==> src/rtl/clk_enable_gen.sv <==
// clk_enable_gen: NUM_CH independent clock-enable channels on the system clock.
// Each channel has a runtime-programmable divisor and emits a registered
// one-cycle tick every div clocks; div == 0 disables the channel.
// Global controls: sync (restart all counters in phase) and pause (freeze).
// Optional feature macro: CLKEN_SQUARE_OUT_EN adds per-channel square-wave
// outputs that toggle on every tick; without it sq is tied low.
module clk_enable_gen #(
  parameter int NUM_CH      = 4,
  parameter int DIV_W       = 32,
  parameter int DEFAULT_DIV = 1000,
  localparam int CH_W       = (NUM_CH > 1) ? $clog2(NUM_CH) : 1
) (
  input  logic              clk_100mhz,
  input  logic              rst,
  input  logic              wr_en,
  input  logic [CH_W-1:0]   wr_ch,
  input  logic [DIV_W-1:0]  wr_div,
  input  logic              sync,
  input  logic              pause,
  output logic [NUM_CH-1:0] tick,
  output logic [DIV_W-1:0]  div_rd,
  output logic [NUM_CH-1:0] sq
);

  logic [DIV_W-1:0]  div_q  [NUM_CH];
  logic [DIV_W-1:0]  div_d  [NUM_CH];
  logic [DIV_W-1:0]  cnt_q  [NUM_CH];
  logic [DIV_W-1:0]  cnt_d  [NUM_CH];
  logic [NUM_CH-1:0] tick_q;
  logic [NUM_CH-1:0] tick_d;
  logic [NUM_CH-1:0] wr_sel_s;

  // Decode the write strobe to one channel; codes >= NUM_CH select nothing.
  always_comb begin
    wr_sel_s = {NUM_CH{1'b0}};
    for (int i = 0; i < NUM_CH; i++) begin
      if (wr_en && (wr_ch == CH_W'(i))) begin
        wr_sel_s[i] = 1'b1;
      end else begin
        wr_sel_s[i] = 1'b0;
      end
    end
  end

  // Combinational divisor readback; an out-of-range channel reads as zero.
  always_comb begin
    div_rd = {DIV_W{1'b0}};
    for (int i = 0; i < NUM_CH; i++) begin
      if (wr_ch == CH_W'(i)) begin
        div_rd = div_q[i];
      end
    end
  end

  // Per-channel next state. Priority: sync > write > pause > count.
  // div == 0 is tested before the div-1 compare so it never wraps to all-ones.
  always_comb begin
    for (int i = 0; i < NUM_CH; i++) begin
      div_d[i]  = div_q[i];
      cnt_d[i]  = cnt_q[i];
      tick_d[i] = 1'b0;
      if (wr_sel_s[i]) begin
        div_d[i] = wr_div;
      end else begin
        div_d[i] = div_q[i];
      end
      if (sync) begin
        cnt_d[i] = {DIV_W{1'b0}};
      end else if (wr_sel_s[i]) begin
        // A written channel restarts; under pause it then stays frozen at 0.
        cnt_d[i] = {DIV_W{1'b0}};
      end else if (pause) begin
        cnt_d[i] = cnt_q[i];
      end else if (div_q[i] == {DIV_W{1'b0}}) begin
        cnt_d[i] = {DIV_W{1'b0}};
      end else if (cnt_q[i] == (div_q[i] - DIV_W'(1))) begin
        cnt_d[i]  = {DIV_W{1'b0}};
        tick_d[i] = 1'b1;
      end else begin
        cnt_d[i] = cnt_q[i] + DIV_W'(1);
      end
    end
  end

  // Divisor, counter and tick registers with asynchronous reset.
  always_ff @(posedge clk_100mhz or posedge rst) begin
    if (rst) begin
      for (int i = 0; i < NUM_CH; i++) begin
        div_q[i] <= DIV_W'(DEFAULT_DIV);
        cnt_q[i] <= {DIV_W{1'b0}};
      end
      tick_q <= {NUM_CH{1'b0}};
    end else begin
      for (int i = 0; i < NUM_CH; i++) begin
        div_q[i] <= div_d[i];
        cnt_q[i] <= cnt_d[i];
      end
      tick_q <= tick_d;
    end
  end

  assign tick = tick_q;

`ifdef CLKEN_SQUARE_OUT_EN
  logic [NUM_CH-1:0] sq_q;
  logic [NUM_CH-1:0] sq_d;

  // Square wave toggles on the same edge that registers a tick; sync clears it.
  always_comb begin
    sq_d = sq_q;
    if (sync) begin
      sq_d = {NUM_CH{1'b0}};
    end else begin
      sq_d = sq_q ^ tick_d;
    end
  end

  // Square-wave toggle flops with asynchronous reset.
  always_ff @(posedge clk_100mhz or posedge rst) begin
    if (rst) begin
      sq_q <= {NUM_CH{1'b0}};
    end else begin
      sq_q <= sq_d;
    end
  end

  assign sq = sq_q;
`else
  assign sq = {NUM_CH{1'b0}};
`endif

endmodule

==> config.mk <==
export PLATFORM = asap7
export DESIGN_NAME = clk_enable_gen
export DESIGN_NICKNAME = d
export VERILOG_FILES = /design/src/rtl/clk_enable_gen.sv
export SDC_FILE = /design/constraint.sdc
export NUM_CORES = 1
export LEC_CHECK = 0
export ABC_AREA = 1
export BUFFER_PORTS_ARGS = -buffer_cell BUFx2_ASAP7_75t_R
export CAP_MARGIN = 10
export CORE_MARGIN = 1
export CORE_UTILIZATION = 30
export CORNER = WC
export DETAILED_ROUTE_END_ITERATION = 16
export GPL_TIMING_DRIVEN = 0
export SYNTH_ARGS = -nofsm -noshare
export SYNTH_HDL_FRONTEND = slang
export SYNTH_SLANG_ARGS = --single-unit
==> constraint.sdc <==
# times in ps, capacitances in fF
create_clock -name clk_100mhz -period 2270 [get_ports clk_100mhz]
set_input_delay 454 -clock clk_100mhz [delete_from_list [all_inputs] [get_ports clk_100mhz]]
set_output_delay 454 -clock clk_100mhz [all_outputs]
set_load 1 [all_outputs]
==> impl_metrics.json, run 1 <==
{
  "design.portCount": 79,
  "initial_core_util_pct": 30.2,
  "worstHoldStart": "cnt_q[28]",
  "grtUsageTotal_pct": 8.56,
  "cp_data_required_time_ps": 1816,
  "worstReg2RegEnd": "cnt_q[98]",
  "global_route.usage.m2_pct": 20.8,
  "dieWidth_um": 35.9,
  "cts_tree": "done",
  "dp_hpwl_um": 7570,
  "cts.repair.resized": 0,
  "outcome": "completed",
  "first_pass_grt_wire_length_um": 13600,
  "rr_worst_depth": 12,
  "power_per_cell_area_nw_per_um2": 867,
  "numClockSinks": 260,
  "crit_path_top_delay_cell": "BUFx2",
  "netlist.area_leader.share_pct": 28.6,
  "avg_vias_per_cell": 7.35,
  "synth_area_um2": 345,
  "max_stage_delay_ps": 81,
  "final_layout_size_suffix_gt1_share_pct": 19.8,
  "period_utilization_post_route_pct": 57.8,
  "global_route.peak_usage_layer": "M2",
  "core_area_um2": 1140,
  "worstHoldPathType": "register to register",
  "drtIter0Drc": 477,
  "grt_use_m4_pct": 1.74,
  "maxCapViolCount": 0,
  "global_route.usage.m3_pct": 17.4,
  "final.setup.worst_slack_ps": 958,
  "clk_transition_reported_paths_ps": 23,
  "route.antenna.remaining_nets": 0,
  "h_tree_depth": 1,
  "dp_cells": 3422,
  "place.gp.congestion": 0.614,
  "min_clock_period_post_route_ps": 1312,
  "critical_path.max_fanout": 10,
  "cts-root-to-sink-buffers": 3,
  "die-height_um": 35.9,
  "report.final.slew_viol_count": 0,
  "detailroute.wirelength.m3_um": 4590,
  "numCtsBuffers": 19,
  "wirelength_m2_um": 3670,
  "synthDistinctLibCells": 41,
  "vias": 25417,
  "m4_wirelength_um": 868,
  "yosysWarningCount": 1,
  "postSynth.topFlopCell": "DFFASRHQNx1",
  "worst-slew-pin-transition_ps": 167,
  "holdPathStages": 2,
  "layout.cells.most_common_list": "420 x NAND2x1, 337 x NOR2x1, 313 x INVx1",
  "worst-endpoint-arrival_ps": 858,
  "ys_async_sr_fraction_pct": 100,
  "nets": 3169,
  "cts-hold-fix-buffers": 0,
  "num_rows": 125,
  "count_of_buffers_from_port_buffering": 72,
  "grt_max_degree": 37,
  "timing.setup.critical_path_class": "input pin to primary output",
  "r2r_slack_ps": 1519,
  "diodes_inserted": 0,
  "power_leakage_nw": 3800,
  "place_worst_setup_slack_ps": 967,
  "finClkSkew_ps": 17.2,
  "ctsRootBufferMaster": "BUFx8",
  "crit_path_launch_type": "input pin",
  "clk_latency_ps": 137,
  "synth-seq-cells": 260,
  "gr-total-overflow": 0,
  "finalNonFillerCells": 3456,
  "fmax_mhz": 762,
  "layout-area-overhead-vs-synth_pct": 10.5,
  "cp_cell_sequence": "BUFx2, BUFx2, AND2x2, BUFx2, BUFx2, AOI22x1, BUFx2",
  "netlist_instances": 2767,
  "routed_wirelength_um": 9410,
  "cell_mode_on_critical_path": "BUFx2",
  "setup_violations": 0,
  "fp.dieArea_um2": 1290,
  "max_slew_headroom_at_the_worst_pin_pct": 47.9,
  "utilization_pct": 33.4,
  "vdd_drop_max_v": 0.000499,
  "synth_seq_area_share_pct": 28.6,
  "drc": 0,
  "detailedRoute.firstPassIterationCount": 4,
  "end_kind": "primary output",
  "holdPathEnd": "cnt_q[28]",
  "synth.top_cells.by_area": "DFFASRHQNx1 29%, NAND2x1 11%, OAI21x1 8.6%",
  "post-cts-setup-buffer-count": 0,
  "post_synth.cell_area_avg_um2": 0.125,
  "final_hold_viol_count": 0,
  "layout_commonest_cell": "NAND2x1",
  "routed_wire_length_per_instance_um": 2.72,
  "vias_in_the_first_global_route": 21960,
  "worstReg2RegStart": "div_q[105]",
  "synth.largest_area_cell": "DFFASRHQNx1",
  "grt_setup_unrepaired": "no"
}
[final cells by class]
type | instances | area, um2
fill | 5571 | 762
sequential | 260 | 98.6
clock inverter | 10 | 1.30
tie | 264 | 11.5
buffer | 141 | 12.1
tap | 313 | 9.13
clock buffer | 24 | 6.46
multi-input combinational | 2045 | 220
timing repair buffer | 80 | 7.81
inverter | 319 | 14.1
[synth_stat cells, types with 8 or more instances]
library cell,instances
DFFASRHQNx1,260
NAND2x1,420
AOI21x1,59
OAI21x1,255
BUFx6f,8
AOI22x1,41
OA21x2,32
NAND2x2,18
XNOR2x2,34
AND4x1,18
NOR3x1,36
NOR2x1,337
AO22x1,12
INVx1,314
OA22x2,10
OR3x1,58
AND3x1,114
AND2x2,80
OR2x2,17
BUFx3,14
NOR2x2,14
AO21x1,197
XOR2x2,151
BUFx2,113
NAND3x1,109
OR4x1,13
[state kept, by name (all words and copies together), names as in the netlist]
name / count
cnt_q: 128
div_q: 128
tick: 4
[worst max-delay path by stage]
stage                        start          to  slack (ps)  depth (start not counted)
after floorplan                rst  div_q[101]         177                          1
after global placement         rst   div_q[40]        -438                          2
after detailed placement  wr_ch[0]  div_rd[22]         967                          7
after CTS                 wr_ch[0]  div_rd[22]         967                          7
after global routing      wr_ch[0]  div_rd[20]         953                          7
final                     wr_ch[0]  div_rd[20]         958                          7
[power by group]
group | total (mW) | internal, mW | switching, mW | leakage [nW]
Sequential | 0.0987 | 0.0843 | 0.0139 | 535
Clock | 0.0933 | 0.0490 | 0.0442 | 157
Combinational | 0.139 | 0.0574 | 0.0780 | 3110
[stage by stage]
step	TNS, ps	hold WS, ps	power [mW]	area, um2
finish	0	108	0.331	381
detailed placement	0	109	0.238	373
global placement	-10317	108	0.237	371
global route	0	113	0.342	381
floorplan	0	103	0.213	356
CTS	0	109	0.331	381
[metal layers]
metal | part of all wire (%) | vias up
M3 | 49 | 1299
M1 | - | 9396
M7 | 0.053 | -
M4 | 9.2 | 159
M6 | 0.011 | 2
M5 | 2.9 | 6
M2 | 39 | 14555
[critical path, delay by kind of cell]
kind | cells | cell delay, ps
buffers and inverters | 5 | 281
and+or+nand+nor | 1 | 61
AOI/OAI and AO/OA | 1 | 53
[cells by family (layout without fill, tap and decap cells)]
kind of cell           Yosys count  in the layout  share of synthesized area (%)
AND/OR/NAND/NOR               1240           1240                           35.4
XOR/XNOR                       187            187                           8.70
other                            2            264                         0.0254
AO/OA/AOI/OAI                  618            618                           19.8
buffers and inverters          460            574                           7.57
flip-flops                     260            260                           28.6
No activity file was read; power rests on OpenSTA's default activity.
==> inputs of run 2 (changes only) <==
==> constraint.sdc (replaced) <==
# times in ps, capacitances in fF
create_clock -name clk_100mhz -period 1270 [get_ports clk_100mhz]
set_input_delay 254 -clock clk_100mhz [delete_from_list [all_inputs] [get_ports clk_100mhz]]
set_output_delay 254 -clock clk_100mhz [all_outputs]
set_load 1 [all_outputs]
==> impl_metrics.json, run 2 (synthesized netlist as in run 1, its figures left out) <==
{
  "outcome": "completed",
  "cell_mode_on_critical_path": "BUFx2",
  "ctsRootBufferMaster": "BUFx8",
  "period_utilization_post_route_pct": 71.3,
  "numClockSinks": 260,
  "max_stage_delay_ps": 82,
  "final_layout_size_suffix_gt1_share_pct": 19.7,
  "vias_in_the_first_global_route": 21898,
  "nets": 3167,
  "vdd_drop_max_v": 0.00126,
  "route.antenna.remaining_nets": 0,
  "power_per_cell_area_nw_per_um2": 1550,
  "design.portCount": 79,
  "setup_violations": 0,
  "dieWidth_um": 35.9,
  "place.gp.congestion": 0.608,
  "h_tree_depth": 1,
  "critical_path.max_fanout": 10,
  "diodes_inserted": 0,
  "power_leakage_nw": 3800,
  "vias": 25262,
  "count_of_buffers_from_port_buffering": 72,
  "drc": 0,
  "dp_hpwl_um": 7520,
  "drtIter0Drc": 461,
  "final_hold_viol_count": 0,
  "core_area_um2": 1140,
  "worst-endpoint-arrival_ps": 652,
  "report.final.slew_viol_count": 0,
  "cts-hold-fix-buffers": 0,
  "grt_setup_unrepaired": "no",
  "routed_wirelength_um": 9370,
  "crit_path_top_delay_cell": "BUFx2",
  "layout.cells.most_common_list": "420 x NAND2x1, 337 x NOR2x1, 313 x INVx1",
  "crit_path_launch_type": "input pin",
  "postLayoutCellArea_um2": 381,
  "finClkSkew_ps": 13.0,
  "finalHoldWorstSlack_ps": 108,
  "clk_latency_ps": 134,
  "maxCapViolCount": 0,
  "grt_max_degree": 50,
  "die-height_um": 35.9,
  "m4_wirelength_um": 828,
  "worstHoldPathType": "register to register",
  "avg_vias_per_cell": 7.32,
  "utilization_pct": 33.3,
  "layout-area-overhead-vs-synth_pct": 10.3,
  "fp.dieArea_um2": 1290,
  "grtUsageTotal_pct": 8.52,
  "num_rows": 125,
  "post-cts-setup-buffer-count": 0,
  "routed_wire_length_per_instance_um": 2.71,
  "detailroute.wirelength.m3_um": 4690,
  "initial_core_util_pct": 30.2,
  "cts_tree": "done",
  "clk_transition_reported_paths_ps": 21,
  "fmax_mhz": 1100,
  "detailedRoute.firstPassIterationCount": 4,
  "timing.setup.critical_path_class": "input pin to primary output",
  "cts-root-to-sink-buffers": 3,
  "layout_commonest_cell": "NAND2x1",
  "first_pass_grt_wire_length_um": 13600,
  "worst-slew-pin-transition_ps": 171,
  "min_clock_period_post_route_ps": 906,
  "max_slew_headroom_at_the_worst_pin_pct": 46.6,
  "cp_cell_sequence": "BUFx2, BUFx2, AND2x2, BUFx2, BUFx2, AOI22x1, BUFx2",
  "gr-total-overflow": 0,
  "cts.repair.resized": 0,
  "numCtsBuffers": 20,
  "wirelength_m2_um": 3620,
  "cp_data_required_time_ps": 1016,
  "placed_area_um2": 373,
  "end_kind": "primary output"
}
==> run 2: cell types whose count changed in the layout (fill, tap and decap cells not counted), moves of 2 or more <==
cell | before | now
INVx3 | 1 | 6
INVx4 | 5 | 3
BUFx8 | 6 | 4
BUFx24 | 0 | 4
BUFx16f | 24 | 19
INVx8 | 3 | 0
==> run 2: worst paths after layout <==
path,cells after the start,slack (ps),from,endpoint
worst min-delay path,2,108,cnt_q[28],cnt_q[28]
min in group asynchronous,2,146,rst,cnt_q[75]
max in group asynchronous,4,875,rst,div_q[40]
worst max-delay path,7,364,wr_ch[0],div_rd[6]
worst max register to register,14,524,div_q[65],cnt_q[65]
worst min register to register,2,108,cnt_q[28],cnt_q[28]
==> run 2: where the power goes <==
part | switching, mW | leakage, nW | total (mW) | internal [mW]
combinational | 0.140 | 3100 | 0.245 | 0.102
clock | 0.0781 | 162 | 0.171 | 0.0923
sequential | 0.0244 | 535 | 0.176 | 0.151
total | 0.242 | 3800 | 0.591 | 0.345
==> run 2: cell type report <==
type	instances	area, um2
Clock buffer	24	6.88
Sequential cell	260	98.6
Buffer	141	12.1
Multi-Input combinational cell	2045	220
Tie cell	264	11.5
Timing Repair Buffer	77	7.32
Clock inverter	10	0.816
Inverter	319	14.1
Tap cell	313	9.13
Fill cell	5610	762
==> run 2: per-layer routing <==
metal / global-route usage, % / up-vias / part of all wire [%]
M1: - / 9390 / -
M2: 20.2 / 14434 / 39
M3: 17.9 / 1281 / 50
M4: 1.70 / 151 / 8.8
M5: 1.41 / 3 / 2.4
M6: 0 / 3 / 0
M7: 0 / - / 0.075
==> run 2: metrics by stage <==
stage          std cells  total power [mW]  setup slack (ps)  TNS [ps]
2_1_floorplan       3029             0.377               194         0
3_3_place_gp        3414             0.420              -156     -3134
3_5_place_dp        3419             0.421               378         0
4_1_cts             3453             0.593               377         0
5_1_grt             3453             0.612               359         0
6_report            3453             0.591               364         0
==> run 2: worst max-delay path, delay by kind of cell <==
family                 cells  cell delay, ps
AND/OR/NAND/NOR            1              63
AO/OA/AOI/OAI              1              48
buffers and inverters      5             279
==> inputs of run 3 (changes only) <==
--- a/config.mk
+++ b/config.mk
@@ -5,7 +5,7 @@
 export SDC_FILE = /design/constraint.sdc
 export NUM_CORES = 1
 export LEC_CHECK = 0
-export ABC_AREA = 1
+export ABC_AREA = 0
 export BUFFER_PORTS_ARGS = -buffer_cell BUFx2_ASAP7_75t_R
 export CAP_MARGIN = 10
 export CORE_MARGIN = 1
==> constraint.sdc (replaced) <==
# times in ps, capacitances in fF
create_clock -name clk_100mhz -period 753 [get_ports clk_100mhz]
set_input_delay 150.6 -clock clk_100mhz [delete_from_list [all_inputs] [get_ports clk_100mhz]]
set_output_delay 150.6 -clock clk_100mhz [all_outputs]
set_load 1 [all_outputs]
==> impl_metrics.json, run 3 <==
{
  "cts_tree": "done",
  "vias_in_the_first_global_route": 20447,
  "power_per_cell_area_nw_per_um2": 2580,
  "fp.dieArea_um2": 1120,
  "dieWidth_um": 33.5,
  "crit_path_launch_type": "register",
  "setup_violations": 1,
  "vias": 24324,
  "place_worst_setup_slack_ps": -86.2,
  "netlist.area_leader.share_pct": 33.2,
  "numClockSinks": 260,
  "power_leakage_nw": 3570,
  "ctsRootBufferMaster": "BUFx8",
  "report.final.slew_viol_count": 0,
  "worstHoldPathType": "input pin to asynchronous set/reset pin",
  "clk_latency_ps": 129,
  "dominant_cell_by_count_in_the_synthesized_netlist": "DFFASRHQNx1",
  "layout.cells.most_common_list": "273 x BUFx2, 260 x DFFASRHQNx1, 260 x TIEHIx1",
  "critical_path.max_fanout": 8,
  "period_utilization_post_route_pct": 100,
  "initial_core_util_pct": 30.2,
  "h_tree_depth": 1,
  "place.gp.congestion": 0.616,
  "end_kind": "register",
  "netlist_instances": 2297,
  "drtIter0Drc": 522,
  "grt_setup_unrepaired": "yes",
  "fmax_mhz": 1330,
  "count_of_buffers_from_port_buffering": 74,
  "routed_wirelength_um": 8850,
  "gr-total-overflow": 0,
  "finClkSkew_ps": 11.6,
  "drc": 0,
  "final.setup.worst_slack_ps": -0.521,
  "clk_transition_reported_paths_ps": 23,
  "synth.largest_area_cell": "DFFASRHQNx1",
  "worst-endpoint-arrival_ps": 872,
  "yosysWarningCount": 1,
  "core_area_um2": 984,
  "max_slew_headroom_at_the_worst_pin_pct": 35.0,
  "diodes_inserted": 0,
  "final_hold_viol_count": 0,
  "detailroute.wirelength.m3_um": 4520,
  "placed_area_um2": 324,
  "outcome": "finished with violations",
  "post_synth_top_cells": "260 x DFFASRHQNx1, 229 x INVx1, 175 x AO21x1",
  "postSynth.topFlopCell": "DFFASRHQNx1",
  "wirelength_m2_um": 3220,
  "synth.top_cells.by_area": "DFFASRHQNx1 33%, XNOR2x2 8.2%, OA21x2 5.3%",
  "m4_wirelength_um": 920,
  "synthDistinctLibCells": 39,
  "n_fill_cell": 4900,
  "vdd_drop_max_v": 0.00157,
  "min_clock_period_post_route_ps": 754,
  "layout-area-overhead-vs-synth_pct": 14.0,
  "layout_commonest_cell": "BUFx2",
  "cp_data_required_time_ps": 872,
  "failed_checks": "negative setup slack",
  "nets": 2771,
  "first_pass_grt_wire_length_um": 12600,
  "synth-seq-cells": 260,
  "numCtsBuffers": 18,
  "cts-root-to-sink-buffers": 3,
  "finalHoldWorstSlack_ps": 46.3,
  "worst-slew-pin-transition_ps": 208,
  "final_layout_size_suffix_gt1_share_pct": 35.2,
  "dp_hpwl_um": 6740,
  "design.portCount": 79,
  "detailedRoute.firstPassIterationCount": 4,
  "die-height_um": 33.5,
  "routed_wire_length_per_instance_um": 2.92,
  "route.antenna.remaining_nets": 0,
  "ys_async_sr_fraction_pct": 100,
  "grt_max_degree": 74,
  "timing.setup.critical_path_class": "register to register",
  "maxCapViolCount": 0,
  "synth_seq_area_share_pct": 33.2,
  "synth_area_um2": 297,
  "num_rows": 116,
  "postLayoutCellArea_um2": 339,
  "fin_setup_tns_ps": -0.521,
  "avg_vias_per_cell": 8.02,
  "grtUsageTotal_pct": 9.18,
  "post_synth.cell_area_avg_um2": 0.129,
  "cts-hold-fix-buffers": 0
}
[run 3: worst paths after layout]
path                            start          to  slack [ps]  cells past startpoint
setup / recovery            div_q[37]   cnt_q[50]        -0.5                     11
hold / removal                    rst   cnt_q[88]          46                      2
setup reg to reg            div_q[37]   cnt_q[50]        -0.5                     11
hold reg to reg            cnt_q[112]  cnt_q[112]          99                      1
max in group asynchronous         rst   div_q[99]         395                      4
min in group clk_100mhz    wr_div[24]   div_q[88]          74                      2
[run 3: per-stage QoR]
step	cells	power, mW	utilization, %
3_5_place_dp	2927	0.594	32.9
3_3_place_gp	2924	0.592	32.8
4_1_cts	3011	0.866	34.1
5_1_grt	3033	0.899	34.4
6_report	3033	0.873	34.4
2_1_floorplan	2559	0.532	-
[run 3: critical path, cell delays in order (launching register included)]
cell and delay, ps:
DFFASRHQNx1 87, BUFx6f 35, AND4x2 63, AND5x2 72
AND4x1 53, XNOR2x2 59, OR4x1 58, OR5x1 75
OR5x2 102, BUFx3 44, OA211x2 57, AO21x1 35
[run 3: report_power, final]
group / total, mW / internal (mW) / switching, mW / leakage, nW
Combinational: 0.306 / 0.152 / 0.152 / 2840
Clock: 0.265 / 0.142 / 0.123 / 145
Sequential: 0.301 / 0.266 / 0.0344 / 582
[run 3: layout make-up]
| cell class | instances | area, um2 | share of cell area, % |
|---|---|---|---|
| tie cells | 264 | 11.5 | 3.41 |
| inverters | 229 | 10.2 | 3.00 |
| clock buffers | 24 | 6.39 | 1.89 |
| clock inverters | 6 | 0.525 | 0.155 |
| multi-input cells | 1646 | 178 | 52.4 |
| repair buffers | 155 | 12.4 | 3.67 |
| plain buffers | 158 | 12.9 | 3.82 |
| flip-flops and latches | 260 | 98.6 | 29.1 |
| well taps | 291 | 8.49 | 2.51 |
[run 3: repair_timing]
item | in CTS | in global routing
pin swaps | 14 | 19
setup buffers | 51 | 23
gates cloned | 3 | 3
resized for setup | 41 | 34
setup endpoints to repair | 114 | 108
[run 3: cell families after synthesis]
kind of cell | synth area share, %
buf+inv | 7.35
flops | 33.2
simple gates | 28.1
fa+ha+maj | 0.133
xor+xnor | 10.8
other cells | 0.0295
compound gates | 20.3
[run 3: routing by layer]
metal	up-vias	share of wire, %	global-route usage, %
M1	8716	-	-
M2	13933	36	21.3
M3	1553	51	19.8
M4	118	10	1.78
M5	4	2.1	1.48
M6	0	0	0
M7	-	0	0
